`src/rtl/key_event_scheduler_pkg.sv`:
```
`default_nettype none
// ============================================================================
// Module      : key_event_pkg
// Description : Shared defaults and width helper for the key event scheduler.
// Revision    : 1.0 - initial release
// ============================================================================
package key_event_pkg;

    localparam int NUM_KEYS_DEF        = 3;
    localparam int DEBOUNCE_CYCLES_DEF = 500000;
    localparam int FIFO_DEPTH_DEF      = 4;

    // Event ID width; never narrower than one bit.
    function automatic int id_width(input int num_keys);
        return (num_keys > 1) ? $clog2(num_keys) : 1;
    endfunction

endpackage
`default_nettype wire

```
`src/rtl/key_event_scheduler_if.sv`:
```
`default_nettype none
// ============================================================================
// Module      : key_event_scheduler_if
// Description : Event delivery handshake between scheduler and consumer FSM.
// Revision    : 1.0 - initial release
// ============================================================================
interface key_event_scheduler_if #(
    parameter int ID_W = key_event_pkg::id_width(key_event_pkg::NUM_KEYS_DEF)
);
    logic            event_valid;
    logic [ID_W-1:0] event_id;
    logic            event_ready;
    logic            overflow;

    modport master (
        output event_valid,
        output event_id,
        output overflow,
        input  event_ready
    );

    modport slave (
        input  event_valid,
        input  event_id,
        input  overflow,
        output event_ready
    );
endinterface
`default_nettype wire

```
`src/rtl/key_event_scheduler_debouncer.sv`:
```
`default_nettype none
// ============================================================================
// Module      : key_debouncer
// Description : Two-flop synchroniser, debounce counter and release strobe
//               for one active-low push-button.
// Revision    : 1.0 - initial release
// ============================================================================
module key_debouncer #(
    parameter int DEBOUNCE_CYCLES = key_event_pkg::DEBOUNCE_CYCLES_DEF
) (
    input  wire logic clk,
    input  wire logic rst,
    input  wire logic i_key,
    output logic      o_release
);

    localparam int                 c_CNT_W    = $clog2(DEBOUNCE_CYCLES);
    localparam logic [c_CNT_W-1:0] c_CNT_LAST = c_CNT_W'(DEBOUNCE_CYCLES - 1);

    logic               r_sync1;
    logic               r_sync2;
    logic               r_level;
    logic               r_release;
    logic [c_CNT_W-1:0] r_cnt;

    // Released (1) is the idle level, so a key held through reset stays quiet.
    always_ff @(posedge clk) begin
        if (rst) begin
            r_sync1   <= 1'b1;
            r_sync2   <= 1'b1;
            r_level   <= 1'b1;
            r_cnt     <= '0;
            r_release <= 1'b0;
        end else begin
            r_sync1   <= i_key;
            r_sync2   <= r_sync1;
            r_release <= 1'b0;
            if (r_sync2 == r_level) begin
                r_cnt <= '0;
            end else if (r_cnt == c_CNT_LAST) begin
                r_level   <= r_sync2;
                r_cnt     <= '0;
                r_release <= r_sync2;
            end else begin
                r_cnt <= r_cnt + 1'b1;
            end
        end
    end

    assign o_release = r_release;

endmodule
`default_nettype wire

```
`src/rtl/key_event_scheduler.sv`:
```
`default_nettype none
// ============================================================================
// Module      : key_event_scheduler
// Description : Debounces KEY inputs and delivers release events one at a time
//               through a round-robin arbiter and small FIFO.
// Revision    : 1.0 - initial release
// ============================================================================
module key_event_scheduler
    import key_event_pkg::*;
#(
    parameter int NUM_KEYS        = NUM_KEYS_DEF,
    parameter int DEBOUNCE_CYCLES = DEBOUNCE_CYCLES_DEF,
    parameter int FIFO_DEPTH      = FIFO_DEPTH_DEF,
    parameter int ID_W            = id_width(NUM_KEYS)
) (
    input  wire logic                CLOCK_50,
    input  wire logic                reset,
    input  wire logic [NUM_KEYS-1:0] KEY,
    key_event_scheduler_if.master    evt
);

    localparam int                 c_PTR_W   = $clog2(FIFO_DEPTH);
    localparam int                 c_CNT_W   = $clog2(FIFO_DEPTH + 1);
    localparam logic [c_CNT_W-1:0] c_DEPTH   = c_CNT_W'(FIFO_DEPTH);
    localparam logic [ID_W-1:0]    c_RR_INIT = ID_W'(NUM_KEYS - 1);

    logic [NUM_KEYS-1:0] w_release;
    logic [NUM_KEYS-1:0] r_pending;
    logic [NUM_KEYS-1:0] w_pending_next;
    logic [NUM_KEYS-1:0] w_grant_vec;
    logic                w_grant_any;
    logic [ID_W-1:0]     w_grant_id;
    logic [ID_W-1:0]     r_rr_ptr;
    logic                w_can_push;
    logic                w_drop;
    logic                r_overflow;

    logic [ID_W-1:0]     r_mem [FIFO_DEPTH];
    logic [c_PTR_W-1:0]  r_wr_ptr;
    logic [c_PTR_W-1:0]  r_rd_ptr;
    logic [c_PTR_W-1:0]  w_rd_next;
    logic [c_CNT_W-1:0]  r_count;
    logic [c_CNT_W-1:0]  w_count_next;
    logic                w_pop;
    logic                r_valid;
    logic [ID_W-1:0]     r_head;
    logic [ID_W-1:0]     w_head_next;

    generate
        for (genvar k = 0; k < NUM_KEYS; k++) begin : g_key
            key_debouncer #(
                .DEBOUNCE_CYCLES(DEBOUNCE_CYCLES)
            ) u_debouncer (
                .clk      (CLOCK_50),
                .rst      (reset),
                .i_key    (KEY[k]),
                .o_release(w_release[k])
            );
        end
    endgenerate

    assign w_can_push = (r_count < c_DEPTH);

    // Search starts one past the last grant and wraps; first hit wins.
    always_comb begin
        w_grant_vec = '0;
        w_grant_any = 1'b0;
        w_grant_id  = '0;
        for (int i = 1; i <= NUM_KEYS; i++) begin
            for (int k = 0; k < NUM_KEYS; k++) begin
                if (((int'(r_rr_ptr) + i) % NUM_KEYS) == k && r_pending[k] &&
                    w_can_push && !w_grant_any) begin
                    w_grant_vec[k] = 1'b1;
                    w_grant_any    = 1'b1;
                    w_grant_id     = ID_W'(k);
                end
            end
        end
    end

    // A release landing on its own grant cycle re-arms the bit instead of dropping.
    assign w_pending_next = (r_pending & ~w_grant_vec) | w_release;
    assign w_drop         = |(w_release & r_pending & ~w_grant_vec);

    assign w_pop        = r_valid & evt.event_ready;
    assign w_rd_next    = r_rd_ptr + {{(c_PTR_W-1){1'b0}}, w_pop};
    assign w_count_next = r_count + {{(c_CNT_W-1){1'b0}}, w_grant_any}
                                  - {{(c_CNT_W-1){1'b0}}, w_pop};

    always_comb begin
        w_head_next = '0;
        if (w_count_next != '0) begin
            if (w_grant_any && (w_rd_next == r_wr_ptr)) begin
                w_head_next = w_grant_id;
            end else begin
                w_head_next = r_mem[w_rd_next];
            end
        end
    end

    always_ff @(posedge CLOCK_50) begin
        if (w_grant_any) begin
            r_mem[r_wr_ptr] <= w_grant_id;
        end
    end

    always_ff @(posedge CLOCK_50) begin
        if (reset) begin
            r_pending  <= '0;
            r_rr_ptr   <= c_RR_INIT;
            r_overflow <= 1'b0;
            r_wr_ptr   <= '0;
            r_rd_ptr   <= '0;
            r_count    <= '0;
            r_valid    <= 1'b0;
            r_head     <= '0;
        end else begin
            r_pending  <= w_pending_next;
            r_overflow <= r_overflow | w_drop;
            if (w_grant_any) begin
                r_rr_ptr <= w_grant_id;
                r_wr_ptr <= r_wr_ptr + 1'b1;
            end
            r_rd_ptr <= w_rd_next;
            r_count  <= w_count_next;
            r_valid  <= (w_count_next != '0);
            r_head   <= w_head_next;
        end
    end

    assign evt.event_valid = r_valid;
    assign evt.event_id    = r_head;
    assign evt.overflow    = r_overflow;

endmodule
`default_nettype wire

```
`src/flat_wrapper.sv`:
```
// flat-port wrapper written by rule: the top's interface ports become plain ports
module key_event_scheduler_flat import key_event_pkg::*;
#(
    parameter int NUM_KEYS        = NUM_KEYS_DEF,
    parameter int DEBOUNCE_CYCLES = DEBOUNCE_CYCLES_DEF,
    parameter int FIFO_DEPTH      = FIFO_DEPTH_DEF,
    parameter int ID_W            = id_width(NUM_KEYS)
)
  (CLOCK_50, reset, KEY, evt_event_valid, evt_event_id, evt_overflow, evt_event_ready);
  key_event_scheduler_if #(.ID_W(ID_W)) evt_i ();
  input  wire logic CLOCK_50;
  input  wire logic reset;
  input  wire logic [NUM_KEYS-1:0] KEY;
  output wire logic [$bits(evt_i.event_valid)-1:0] evt_event_valid;
  output wire logic [$bits(evt_i.event_id)-1:0] evt_event_id;
  output wire logic [$bits(evt_i.overflow)-1:0] evt_overflow;
  input wire logic [$bits(evt_i.event_ready)-1:0] evt_event_ready;
  assign evt_event_valid = evt_i.event_valid;
  assign evt_event_id = evt_i.event_id;
  assign evt_overflow = evt_i.overflow;
  assign evt_i.event_ready = evt_event_ready;
  key_event_scheduler #(.NUM_KEYS(NUM_KEYS), .DEBOUNCE_CYCLES(DEBOUNCE_CYCLES), .FIFO_DEPTH(FIFO_DEPTH), .ID_W(ID_W)) u_core (.CLOCK_50(CLOCK_50), .reset(reset), .KEY(KEY), .evt(evt_i));
endmodule
```
`config.mk`:
```
export PLATFORM = ihp-sg13g2
export DESIGN_NAME = key_event_scheduler_flat
export DESIGN_NICKNAME = d
export VERILOG_FILES = /design/src/rtl/key_event_scheduler_pkg.sv /design/src/rtl/key_event_scheduler_if.sv /design/src/rtl/key_event_scheduler_debouncer.sv /design/src/rtl/key_event_scheduler.sv /design/src/flat_wrapper.sv
export SDC_FILE = /design/constraint.sdc
export NUM_CORES = 1
export LEC_CHECK = 0
export ABC_AREA = 1
export BUFFER_PORTS_ARGS = -buffer_cell sg13g2_buf_1
export CAP_MARGIN = 15
export CORE_UTILIZATION = 55
export CTS_BUF_LIST = sg13g2_buf_4 sg13g2_buf_8 sg13g2_buf_16
export DETAILED_ROUTE_END_ITERATION = 8
export PLACE_DENSITY_LB_ADDON = 0.2
export SLEW_MARGIN = 15
export SYNTH_ARGS = -nofsm -noshare
export SYNTH_HDL_FRONTEND = slang
export SYNTH_SLANG_ARGS = --single-unit
```
`constraint.sdc`:
```
create_clock -name CLOCK_50 -period 5.25 [get_ports CLOCK_50]
set_clock_uncertainty 0.2 [all_clocks]
set_input_delay 1.05 -clock CLOCK_50 [delete_from_list [all_inputs] [get_ports CLOCK_50]]
set_output_delay 1.05 -clock CLOCK_50 [all_outputs]
set_load 0.03 [all_outputs]
```
# Yosys cells after proc, flatten, opt, wreduce, memory -nomap -nowiden

Memory sizes are Yosys's and may differ from the RTL's. A register that Yosys moved wholly into a read port is not among the register bits.
Index checks and enable logic that the tools add are counted.

Muxes and demuxes: 27
$lt $le $gt $ge: 1
Eq/ne operators: 12
Add/subtract/negate cells: 10
Reductions and logical operators: 49
Divide/modulo/power cells: 3
Bitwise logic cells: 14

Operators with widths:

| cell                  | count |
|---|---|
| $eq 32x2->1 const B   | 3 |
| $eq 32x3->1 const B   | 3 |
| $logic_not 32->1      | 3 |
| $mod 32x3->32 const B | 3 |
| $add 19x1->19 const B | 3 |
| $eq 19x19->1 const B  | 3 |
| $logic_and 1x1->1     | 26 |
| $reduce_or 3->1       | 7 |
| $mux 1                | 20 |
| $mux 2                | 7 |
| $and 3x3->3           | 3 |
| $logic_not 1->1       | 8 |
| $not 1->1             | 7 |
| $add 2x2->3 const B   | 2 |
| $reduce_and 2->1      | 3 |
| $add 2x1->3 const B   | 1 |
| $add 3x1->3           | 1 |
| $eq 1x1->1            | 3 |
| $lt 3x3->1 const B    | 1 |
| $not 3->3             | 1 |
| $or 3x3->3            | 1 |
| $reduce_bool 3->1     | 1 |
| $sub 3x1->3           | 1 |
| $add 2x1->2           | 1 |
| 4 further kinds       | 4 |

Memories: 1
Bits in registers: 83
Input bits: 6
Logic and storage cells: 139
Output and inout port bits: 4
Bits in writable memories: 8

Memories:

| name         | depth | bits a word | rd ports | clocked after memory_dff | wr ports | RTL line                  | RTL |
|---|---|---|---|---|---|---|---|
| u_core.r_mem | 4     | 2           | 1        | 1                        | 1        | key_event_scheduler.sv:38 | `logic [ID_W-1:0] r_mem [FIFO_DEPTH];` |

# Longest topological paths before layout

Gate-level depths: netlist of the first run.

Depth after elaboration: 35
Gate-level depth with buffers: 16
Gate-level depth less buffers: 16

# Hierarchy

Synthesis of the first run repeated with hierarchy kept, for this count alone.

Cell total of the unflattened synthesis: 512
Area total of the unflattened synthesis: 8045.0 um^2

By module, submodules not included:

| module              | instances | cells an instance | area an instance (um^2) | sequential area each (um^2) |
|---|---|---|---|---|
| key_debouncer       | 3         | 116               | 1905.1                  | 1126.7 |
| key_event_scheduler | 1         | 164               | 2329.7                  | 1175.7 |

# Worst setup path after synthesis of the first run

OpenSTA, ideal clock, no wires.

Path kind: input to register
From: input evt_event_ready
To: register u_core.r_head[1], in the netlist u_core.evt.event_id[1], read port of u_core.r_mem
Path slack: 3046 ps
Arrival: 1881 ps
Required time: 4927 ps
Cell stages on the path: 9
Library setup time: 123 ps
Path through: nand2_1 > inv_1 > nand2_1 > nand2_1 > buf_1 > xnor2_1 > nand3_1 > mux2_1 > a21oi_1

Word-level cells in the longest chain between the ends: 5
Elaborated cells between the ends (all ways): 6
Those cells by class: add/sub: 2; bitwise: 2; reduce/logical: 2

Ends and longest elaborated chain:

| item                      | RTL line                  | RTL |
|---|---|---|
| from (decl)               | flat_wrapper.sv:17        | `input wire logic [$bits(evt_i.event_ready)-1:0] evt_event_ready;` |
| $and 1x1->1 (*)           | key_event_scheduler.sv:85 | `assign w_pop = r_valid & evt.event_ready;` |
| $sub 3x1->3               | key_event_scheduler.sv:88 | `- {{(c_CNT_W-1){1'b0}}, w_pop};` |
| $reduce_bool 3->1         | key_event_scheduler.sv:92 | `if (w_count_next != '0) begin` |
| $not 1->1 (no line)       | --                        |  |
| $reduce_or 2->1 (no line) | --                        |  |
| to (decl)                 | key_event_scheduler.sv:46 | `logic [ID_W-1:0] r_head;` |

Every way passes the cells marked *; elsewhere a longest branch is shown, timed or not.
A chain may end at the register's enable or synchronous reset.

# Final worst setup path of the first run

From: register u_core.r_overflow, in the netlist u_core.evt.overflow
To: output evt_overflow

RTL lines:

| item                   | RTL line                   | RTL |
|---|---|---|
| from (decl)            | key_event_scheduler.sv:36  | `logic r_overflow;` |
| from (signal assigned) | key_event_scheduler.sv:119 | `r_overflow <= r_overflow \| w_drop;` |
| to (decl)              | flat_wrapper.sv:16         | `output wire logic [$bits(evt_i.overflow)-1:0] evt_overflow;` |

No word-level cell between the ends.

==> results.tsv, run 1 <==
metric	value	unit
type of the setup path with the least slack	reg2out	
antenna violations before repair	0	
count of buffering cells on the critical path with inverters included	1	
Antenna diodes	0	
final clock period utilization by the worst path	39.4	%
Seq/Total Area, Yosys	56.5	%
Setup crit start kind	flip-flop	
crit path max fanout	2	
Pins Over Slew Limit	0	
number of sinks handled by clock tree synthesis	93	
die width	156	um
Clk Latency, worst-skew pair	460	ps
total of fill cells in the finished design	680	
I/O pin count	10	
layout cell share with drive strength beyond 1	12.2	%
data required time at the worst endpoint	4000	ps
path category of the worst min-delay check	reg2reg	
slack of the critical path	3180	ps
clk buf depth	2	
clock tree from TritonCTS	done	
root buffer cell	sg13g2_buf_4	
violated checks	max-fanout violations	
number of warning messages in the yosys log	1	
total number of vias	3273	
aggregate negative setup slack	0	ps
post-route cell area	0.00955	mm^2
Clk pin slew, worst setup/hold paths	40	ps
maximum number of pins on one net before global-route repair	17	
number of max-fanout violations in the final report	1	
WL/cell	16.8	um
worst path cell trace	buf_1	
Port-buffer cells	9	
Sequential Area	0.00456	mm^2
Num CTS Buffers	17	
Final Setup Violations	0	
Placed Instance Area	0.00880	mm^2
average cell area after synthesis	16.0	um^2
initial standard-cell utilization of the core	57.1	%
multi-input combinational cell area	0.00300	mm^2
Congestion Overflow GR	0	
Post-DRT Antenna Nets	0	
Area Overhead vs Synth	18.5	%
Total Die Area	0.0244	mm^2
max-cap viol count	0	
final core utilization	67.7	%
core box area	0.0141	mm^2
inserted tap cell count	0	
Max H-tree Level	4	
min cycle time layout	2070	ps
final hold violation count	0	
number of instances in the synthesized netlist	504	
Row Count	31	
Post-CTS Setup Repair Bufs	0	
number of hold buffers added after cts	0	
number of distinct library cell variants in the gate-level netlist after synthesis	31	
RSZ-0062 raised after global routing	false	
normalized max-slew margin	86.8	%
Metal4 wire length	196	um
Metal3 layer wire length in the routed design	4.19	mm
flops & latches, synth	93	
first-pass GRT wire length	18.2	mm
number of remaining DRC errors	0	
via-per-instance ratio	5.24	
Slowest cell on crit path	sg13g2_dfrbpq_1	
number of gates given a new drive strength after cts	0	
maximum vdd drop	7.45	mV
post-DP HPWL	8.00	mm
Static Leak	334	nW
crit path DAT	820	ps
Top FF cell, synth	sg13g2_dfrbpq_1	
Critical Path Sink Type	primary output	
detailed router's first-iteration violation count	194	
summed instance area of the synthesized netlist	0.00806	mm^2
Detailed Routing Iterations Pass 1	4	
Post-Route WL	10.5	mm
number of global-route vias before repair	3268	
slowest stage delay, CP	200	ps
maximum operating frequency	0.484	GHz
areal power density over the cells	187	mW/mm^2
outcome	finished, violations left	
sum of routed wire segments on Metal2	6.13	mm
worst slew pin tran	331	ps
Final #Nets	630	
crit-path leading delay family	flip-flops	
vertical die dimension	156	um
placer's final routability congestion estimate	0.449	
overall power	1.79	mW
total track usage	6.45	%
pre-CTS worst setup slack	2850	ps
## cell usage after synthesis (4+ instances only)
| library cell | n | area, um^2 |
|---|---|---|
| sg13g2_dfrbpq_1 | 93 | 4560 |
| sg13g2_nor2_1 | 89 | 646 |
| sg13g2_inv_1 | 72 | 392 |
| sg13g2_nor3_1 | 61 | 553 |
| sg13g2_nand2_1 | 33 | 240 |
| sg13g2_nand2_2 | 24 | 261 |
| sg13g2_a21oi_1 | 17 | 154 |
| sg13g2_nor2_2 | 15 | 163 |
| sg13g2_o21ai_1 | 14 | 127 |
| sg13g2_nand2b_1 | 12 | 109 |
| sg13g2_nand3_1 | 11 | 99.8 |
| sg13g2_buf_1 | 9 | 65.3 |
| sg13g2_nand4_1 | 9 | 98.0 |
| sg13g2_nor4_1 | 8 | 87.1 |
| sg13g2_xnor2_1 | 8 | 116 |
| sg13g2_nor2b_2 | 6 | 76.2 |
| sg13g2_nor4_2 | 6 | 131 |
| sg13g2_inv_2 | 4 | 29.0 |
## cell usage in the layout, fill, tap and decap left out, drive strengths merged
master / Yosys / routed
xnor2: 8 / 8
a21o: 1 / 1
mux2: 1 / 1
tiehi: 1 / 93
a21oi: 18 / 18
inv: 77 / 80
nand2b: 12 / 12
dfrbpq: 93 / 93
or2: 1 / 1
nor4: 14 / 14
and3: 1 / 1
nor3: 62 / 62
and2: 2 / 2
nand3: 11 / 11
nand2: 57 / 57
nand4: 9 / 9
o21ai: 14 / 14
nor2: 104 / 104
a22oi: 1 / 1
nor2b: 6 / 6
xor2: 1 / 1
buf: 9 / 35
nand3b: 1 / 1
## final timing paths
kind,cells after the start,end,slack (ps),from
setup / recovery,1,evt_overflow,3180,u_core.evt.overflow
hold / removal,1,u_core.g_key[1].u_debouncer.r_sync2,70,u_core.g_key[1].u_debouncer.r_sync1
setup reg to reg,14,u_core.evt.event_id[1],3300,u_core.r_rr_ptr[1]
hold reg to reg,1,u_core.g_key[1].u_debouncer.r_sync2,70,u_core.g_key[1].u_debouncer.r_sync1
## stage by stage
step	hold slack, ps	cells
CTS	72.4	625
floorplan	52.6	596
global placement	56.8	605
finish	66.1	625
global route	79.8	625
detailed placement	54.7	605
## kinds of logic (layout without fill, tap and decap cells)
kind of cell	Yosys count	in the layout	synth area share [%]
simple gates	280	280	31.4
flops	93	93	56.5
buf+inv	86	115	6.17
compound gates	34	34	3.96
xor+xnor	9	9	1.62
other cells	1	93	0.0900
mux	1	1	0.225
## layer usage
| layer | track usage (%) | share of wire, % | vias to the layer above |
|---|---|---|---|
| Metal2 | 17.3 | 58 | 1389 |
| Metal4 | 0 | 1.9 | 0 |
| Metal1 | - | - | 1842 |
| Metal5 | 0 | 0 | - |
| Metal3 | 9.38 | 40 | 42 |
## report_power, final
part	internal (mW)	switching (mW)	total, mW
clock network	0.467	0.203	0.670
logic	0.0382	0.0700	0.108
registers	0.996	0.0111	1.01
## cell type report
cell class / instances / area share [%]
clock buffer: 17 / 7.75
clock inverter: 3 / 0.171
inverter: 77 / 4.52
multi-input combinational: 324 / 31.4
sequential: 93 / 47.7
tie: 93 / 7.07
timing repair buffer: 18 / 1.37
## flip-flops by register name (all words and copies together), names as in the netlist, 3 cells and up
name and count:
u_core.r_mem 8, u_core.r_pending 3, u_core.g_key.u_debouncer.o_release 3, u_core.r_count 3, u_core.g_key.u_debouncer.r_cnt 57, u_core.g_key.u_debouncer.r_sync2 3
u_core.g_key.u_debouncer.r_sync1 3, u_core.g_key.u_debouncer.r_level 3
(Power assumes the default switching activity.)
==> run 2: changes to the inputs <==
clock period = 1.88 ns   (was 5.25 ns; I/O delays follow)
==> run 2 against run 1 <==
  * The run ends with max-fanout violations, negative setup slack unresolved
  * Global-route usage up 0.51 points
  * Sequential share of layout area decreased by 3.3 points
  * Critical path type is now reg2reg
  * Utilization rose by 5.3 points
  * Combinational power grew to 3.3 times the previous value
  * Flip-flop and latch count unchanged
  * Largest cell class unchanged
==> results.tsv, run 2 (synthesized netlist as in run 1, its figures left out) <==
metric	value	unit	change
final core utilization	73.0	%	+5.3 points
reg-to-reg critical path startpoint	u_core.r_rr_ptr[0]		
initial standard-cell utilization of the core	57.1	%	unchanged
via-per-instance ratio	5.23		about the same
Max H-tree Level	4		unchanged
WHS Endpoint	u_core.g_key[2].u_debouncer.r_sync2		
top routing layer in use	Metal5		
final clock period utilization by the worst path	103	%	
overall power	5.06	mW	+180%
Min-Delay Path Depth	1		unchanged
fraction of power spent switching nets	16.5	%	+0.63 points
slack of the critical path	-52.3	ps	-3230 ps
Row Count	31		unchanged
inserted tap cell count	0		unchanged
detailed router's first-iteration violation count	254		+31%
first-pass GRT wire length	19.6	mm	+7.5%
root buffer cell	sg13g2_buf_4		
Metal4 wire length	640	um	+230%
depth of the worst register-to-register path	15		+1
Pins Over Slew Limit	0		unchanged
Area Overhead vs Synth	27.8	%	
vertical die dimension	156	um	unchanged
core box area	0.0141	mm^2	unchanged
Reg with most FFs	u_core.g_key.u_debouncer.r_cnt		
aggregate negative setup slack	-182	ps	-182 ps
number of max-fanout violations in the final report	1		unchanged
placer's final routability congestion estimate	0.481		+7.2%
post-route cell area	0.0103	mm^2	+7.8%
Final #Nets	712		+13%
clock tree from TritonCTS	done		
worst-case register-to-register setup slack	-50	ps	-3350 ps
sum of routed wire segments on Metal2	7.16	mm	+17%
Setup crit start kind	flip-flop		
path category of the worst min-delay check	reg2reg		
clock network power share	37.3	%	-0.2 points
data required time at the worst endpoint	2020	ps	-1980 ps
normalized max-slew margin	86.0	%	-0.81 points
number of sinks handled by clock tree synthesis	93		unchanged
RSZ-0062 raised after global routing	true		
slowest stage delay, CP	210	ps	about the same
total of fill cells in the finished design	632		-7.1%
Clk pin slew, worst setup/hold paths	40	ps	about the same
share of total power in sequential cells	55.7	%	-0.7 points
crit path max fanout	5		+3
min cycle time layout	1930	ps	
worst slew pin tran	352	ps	+20.2 ps
Clk Latency, worst-skew pair	460	ps	about the same
worst path cell trace	inv_2 -> nand2_2 -> nor2_2 -> nor2_2 -> buf_1 -> nand4_1 -> nand2_2 -> nor3_2 -> nand3_1 -> xnor2_1 -> nand2_2 -> nand3_1 -> nand3_1 -> buf_4 -> a21oi_2		
crit-path leading delay family	simple AND/OR/NAND/NOR gates		
biggest registers after layout	u_core.g_key.u_debouncer.r_cnt: 57 flops, u_core.r_mem: 8 flops		
Critical Path Sink Type	flip-flop		
max-cap viol count	0		unchanged
Internal Dissipation	4.22	mW	+180%
Post-DRT Antenna Nets	0		unchanged
antenna violations before repair	0		unchanged
number of global-route vias before repair	3429		+4.9%
power spent charging and discharging nets	0.837	mW	+190%
maximum number of pins on one net before global-route repair	17		unchanged
Post-Route WL	12.4	mm	+18%
fraction of power consumed by combinational cells	7.0	%	+0.9 points
type of the setup path with the least slack	reg2reg		
Congestion Overflow GR	0		unchanged
total number of vias	3700		+13%
Metal3 layer wire length in the routed design	4.60	mm	+9.9%
Total Die Area	0.0244	mm^2	unchanged
areal power density over the cells	491	mW/mm^2	+160%
maximum operating frequency	0.518	GHz	
crit path DAT	2070	ps	+1250 ps
outcome	finished, violations left		
beginning of the worst hold path	u_core.g_key[2].u_debouncer.r_sync1		
flip-flop count of the largest register after layout	57		unchanged
Detailed Routing Iterations Pass 1	4		unchanged
total track usage	6.96	%	+0.51 points
most used cells in the layout excluding fill and tap cells	sg13g2_tiehi (93), sg13g2_buf_1 (91), sg13g2_nor2_1 (87)		
maximum vdd drop	4.77	mV	-36%
WL/cell	17.6	um	+4.4%
Antenna diodes	0		unchanged
violated checks	max-fanout violations, negative setup slack		
clk buf depth	2		unchanged
worst hold-check slack	66.5	ps	+0.396 ps
Placed Instance Area	0.00888	mm^2	+0.91%
post-DP HPWL	8.15	mm	+1.9%
Final Setup Violations	7		+7
count of buffering cells on the critical path with inverters included	3		+2
I/O pin count	10		unchanged
Num CTS Buffers	17		unchanged
endpoint of the most critical register-to-register path	u_core.evt.event_id[1]		
layout cell share with drive strength beyond 1	15.1	%	+3.0 points
number of remaining DRC errors	0		unchanged
Static Leak	298	nW	-11%
Port-buffer cells	9		unchanged
Slowest cell on crit path	sg13g2_nand3_1		
most common cell after layout, fill and taps aside	sg13g2_tiehi		
die width	156	um	unchanged
final hold violation count	0		unchanged
[run 2: cell count changes in the layout (fill, tap and decap cells not counted), sizes merged]
| cell | change |
|---|---|
| buf | +78 |
| dlygate4sd3 | +4 |
[run 2: power groups by stage]
stage               logic, mW  clock network [mW]  registers (mW)
detailed placement      0.301                   0            2.84
finish                  0.356                1.89            2.82
CTS                     0.312                1.92            2.81
floorplan               0.215                   0            2.86
global placement        0.289                   0            2.84
global route            0.396                2.00            2.82
[run 2: how the worst max path moves through the flow]
| stage | from | endpoint | slack [ps] | cells past startpoint |
|---|---|---|---|---|
| 2_1_floorplan | u_core.g_key[2].u_debouncer.r_cnt[0] | u_core.g_key[2].u_debouncer.r_cnt[18] | 160 | 14 |
| 6_report | u_core.r_rr_ptr[0] | u_core.evt.event_id[1] | -50 | 15 |
| 3_5_place_dp | u_core.r_rr_ptr[1] | u_core.evt.event_id[0] | -30 | 14 |
| 5_1_grt | u_core.g_key[1].u_debouncer.r_cnt[1] | u_core.g_key[1].u_debouncer.r_cnt[8] | -200 | 20 |
| 4_1_cts | u_core.g_key[2].u_debouncer.r_cnt[0] | u_core.g_key[2].u_debouncer.r_cnt[18] | 0.7 | 14 |
| 3_3_place_gp | u_core.r_rr_ptr[1] | u_core.evt.event_id[0] | 100 | 14 |
[run 2: final cells by class]
cell class	instances	area [um^2]	area share, %
flip-flops and latches	93	4570	44.4
clock inverters	3	16.3	0.159
repair buffers	100	777	7.54
clock buffers	17	740	7.19
tie cells	93	675	6.55
inverters	77	441	4.28
multi-input cells	324	3080	29.9
[run 2: per-layer routing]
layer / up-vias / track usage, %
Metal5: - / 0
Metal4: 3 / 0.150
Metal3: 116 / 9.60
Metal2: 1566 / 19.2
Metal1: 2015 / -
[run 2: what timing repair did]
item                                   4_1_cts  5_1_grt
setup buffers                                4       66
resized for setup                            1       29
hold buffers                                 4        0
setup endpoints to repair                    5       23
endpoints found under the hold margin        5        0
pin swaps                                    3       30
[run 2: worst register-to-register path, stage by stage (launching register included)]
cell             delay [ps]
sg13g2_dfrbpq_2         200
sg13g2_inv_2             40
sg13g2_nand2_2           90
sg13g2_nor2_2            90
sg13g2_nor2_2            60
sg13g2_buf_1             70
sg13g2_nand4_1           60
sg13g2_nand2_2           90
sg13g2_nor3_2           160
sg13g2_nand3_1          210
sg13g2_xnor2_1          160
sg13g2_nand2_2           90
sg13g2_nand3_1           50
sg13g2_nand3_1          100
sg13g2_buf_4            110
sg13g2_a21oi_2           60
[run 2: stage by stage]
step,cells,setup WS (ps)
2_1_floorplan,596,165
3_3_place_gp,616,101
3_5_place_dp,616,-29.7
4_1_cts,644,0.705
5_1_grt,707,-199
6_report,707,-52.3
==> run 3: changes to the inputs <==
BUFFER_PORTS_ARGS = not set   (was -buffer_cell sg13g2_buf_1)
DONT_BUFFER_PORTS = 1   (was not set)
==> run 3 against run 2 <==
  * The flow finishes with violations (max-fanout violations)
  * Global-route usage down 0.50 points
  * Largest cell class unchanged
  * Utilization down 1.2 points
  * Sequential share of layout area increased by 0.79 points
  * Wire length is 5.6% lower
  * Clock power barely moved
  * Worst setup slack improved by 55 ps
  * Maximum frequency rose by 2.9%
==> results.tsv, run 3 (synthesized netlist as in run 1, its figures left out) <==
metric	value	unit	change
final hold violation count	0		unchanged
beginning of the worst hold path	evt_event_ready		
min cycle time layout	1880	ps	-54.7 ps
number of remaining DRC errors	0		unchanged
Area Overhead vs Synth	25.6	%	
Antenna diodes	0		unchanged
violated checks	max-fanout violations		
clock tree from TritonCTS	done		
Metal3 layer wire length in the routed design	4.63	mm	+0.61%
Num CTS Buffers	17		unchanged
most frequent CP cell	sg13g2_nand2_2		
initial standard-cell utilization of the core	57.1	%	unchanged
Critical Path Sink Type	flip-flop		
Final #Nets	692		-2.8%
worst hold-check slack	54.6	ps	-11.9 ps
most common cell after layout, fill and taps aside	sg13g2_tiehi		
total track usage	6.46	%	-0.50 points
Min-Delay Path Depth	4		+3
path category of the worst min-delay check	in2reg		
crit path max fanout	4		-1
most used cells in the layout excluding fill and tap cells	sg13g2_tiehi (93), sg13g2_nor2_1 (88), sg13g2_dfrbpq_1 (84)		
sum of routed wire segments on Metal2	6.63	mm	-7.4%
Setup crit start kind	flip-flop		
Final Non-Filler Cells	687		-2.8%
max-cap viol count	0		unchanged
crit path DAT	2010	ps	-60 ps
Clk Latency, worst-skew pair	460	ps	about the same
clk buf depth	2		unchanged
Static Leak	310	nW	+3.9%
inserted tap cell count	0		unchanged
Metal4 wire length	458	um	-28%
post-route cell area	0.0101	mm^2	-1.7%
I/O pin count	10		unchanged
depth of the worst register-to-register path	14		-1
worst path cell trace	nand2_2 -> nor2b_2 -> nand2_2 -> nor4_2 -> nand2_2 -> nor2_2 -> nand2_2 -> nor2b_2 -> nand2_2 -> nor4_2 -> nor2b_2 -> and2_2 -> nor2_2 -> nor2_2		
first-pass GRT wire length	18.4	mm	-6.2%
Row Count	31		unchanged
Max H-tree Level	4		unchanged
WHS Endpoint	u_core.r_rd_ptr[0]		
detailed router's first-iteration violation count	166		-35%
Placed Instance Area	0.00879	mm^2	-0.98%
Final Setup Violations	0		-7
endpoint of the most critical register-to-register path	u_core.g_key[2].u_debouncer.r_cnt[18]		
data required time at the worst endpoint	2020	ps	about the same
normalized max-slew margin	87.0	%	+1.0 points
flip-flop count of the largest register after layout	57		unchanged
type of the setup path with the least slack	reg2reg		
worst slew pin tran	326	ps	-25.7 ps
number of global-route vias before repair	3362		-2.0%
placer's final routability congestion estimate	0.451		-6.3%
maximum number of pins on one net before global-route repair	17		unchanged
Congestion Overflow GR	0		unchanged
root buffer cell	sg13g2_buf_4		
Post-Route WL	11.7	mm	-5.6%
Reg with most FFs	u_core.g_key.u_debouncer.r_cnt		
areal power density over the cells	496	mW/mm^2	+0.90%
WL/cell	17.1	um	-2.9%
antenna violations before repair	0		unchanged
Pins Over Slew Limit	0		unchanged
die width	156	um	unchanged
worst-case register-to-register setup slack	2	ps	+50 ps
number of max-fanout violations in the final report	1		unchanged
vertical die dimension	156	um	unchanged
number of sinks handled by clock tree synthesis	93		unchanged
total number of vias	3624		-2.1%
overall power	5.02	mW	-0.82%
final clock period utilization by the worst path	99.9	%	-2.9 points
post-DP HPWL	8.12	mm	-0.42%
Clk pin slew, worst setup/hold paths	40	ps	about the same
layout cell share with drive strength beyond 1	14.4	%	-0.72 points
maximum vdd drop	12.6	mV	+160%
Total Die Area	0.0244	mm^2	unchanged
reg-to-reg critical path startpoint	u_core.g_key[2].u_debouncer.r_cnt[1]		
RSZ-0062 raised after global routing	true		
maximum operating frequency	0.533	GHz	+2.9%
outcome	finished, violations left		
Post-DRT Antenna Nets	0		unchanged
via-per-instance ratio	5.28		+0.80%
slowest stage delay, CP	190	ps	-20 ps
core box area	0.0141	mm^2	unchanged
biggest registers after layout	u_core.g_key.u_debouncer.r_cnt: 57 flops, u_core.r_mem: 8 flops		
Port-buffer cells	0		-9
number of placed instances with taps included	604		-1.9%
Slowest cell on crit path	sg13g2_dfrbpq_2		
Detailed Routing Iterations Pass 1	4		unchanged
run 3: changes by cell type in the layout (fill, tap and decap cells not counted), moves of 2 or more:
cell / before / now
sg13g2_a21oi_1: 14 / 17
sg13g2_a21oi_2: 4 / 1
sg13g2_buf_1: 91 / 73
sg13g2_buf_2: 4 / 2
sg13g2_inv_1: 72 / 74
sg13g2_inv_2: 6 / 4
run 3: what timing repair did:
action / in CTS / in global routing
setup buffers: 1 / 57
endpoints found under the hold margin: 31 / 0
resized for setup: 0 / 23
setup endpoints to repair: 3 / 24
hold buffers: 4 / 0
cloned: 0 / 0
pin swaps: 1 / 37
run 3: final cells by class:
class | count | area, um^2
Sequential cell | 93 | 4570
Fill cell | 624 | 3990
Multi-Input combinational cell | 324 | 3060
Clock buffer | 17 | 740
Tie cell | 93 | 675
Timing Repair Buffer | 80 | 628
Inverter | 77 | 437
Clock inverter | 3 | 16.3
run 3: worst max path at each step:
stage                     slack [ps]                                 start  depth (start not counted)                                    end
after global routing            -130  u_core.g_key[0].u_debouncer.r_cnt[0]                         14  u_core.g_key[0].u_debouncer.r_cnt[17]
after floorplan                  160  u_core.g_key[2].u_debouncer.r_cnt[0]                         14  u_core.g_key[2].u_debouncer.r_cnt[18]
after CTS                         10                    u_core.r_rr_ptr[1]                         15                 u_core.evt.event_id[0]
after global placement            80                     u_core.r_count[2]                         14                 u_core.evt.event_id[0]
final                              2  u_core.g_key[2].u_debouncer.r_cnt[1]                         14  u_core.g_key[2].u_debouncer.r_cnt[18]
after detailed placement         -30                    u_core.r_rr_ptr[1]                         14                 u_core.evt.event_id[0]
run 3: stage by stage:
step | TNS, ps | worst slack [ps] | utilization (%)
after global placement | 0 | 79.8 | 62.3
after global routing | -1230 | -131 | 71.7
final | 0 | 2.48 | 71.7
after detailed placement | -61.1 | -32.3 | 62.3
after floorplan | 0 | 165 | -
after CTS | 0 | 11.7 | 68.2
run 3: power breakdown:
part	switching [mW]	internal (mW)	total (mW)
registers	0.0602	2.79	2.85
clock network	0.579	1.30	1.88
logic	0.177	0.114	0.291
run 3: worst max-delay path: cells and delay by family, from the launching register on:
family	cells	cell delay (ps)
simple gates	14	1370
flops	1	190
run 3: routing by layer:
layer   GRT usage (%)  vias up  share of wire [%]
Metal1              -     1962                  -
Metal2           17.3     1568                 57
Metal3           9.47       94                 40
Metal4              0        0                3.9
Metal5              0        -                  0
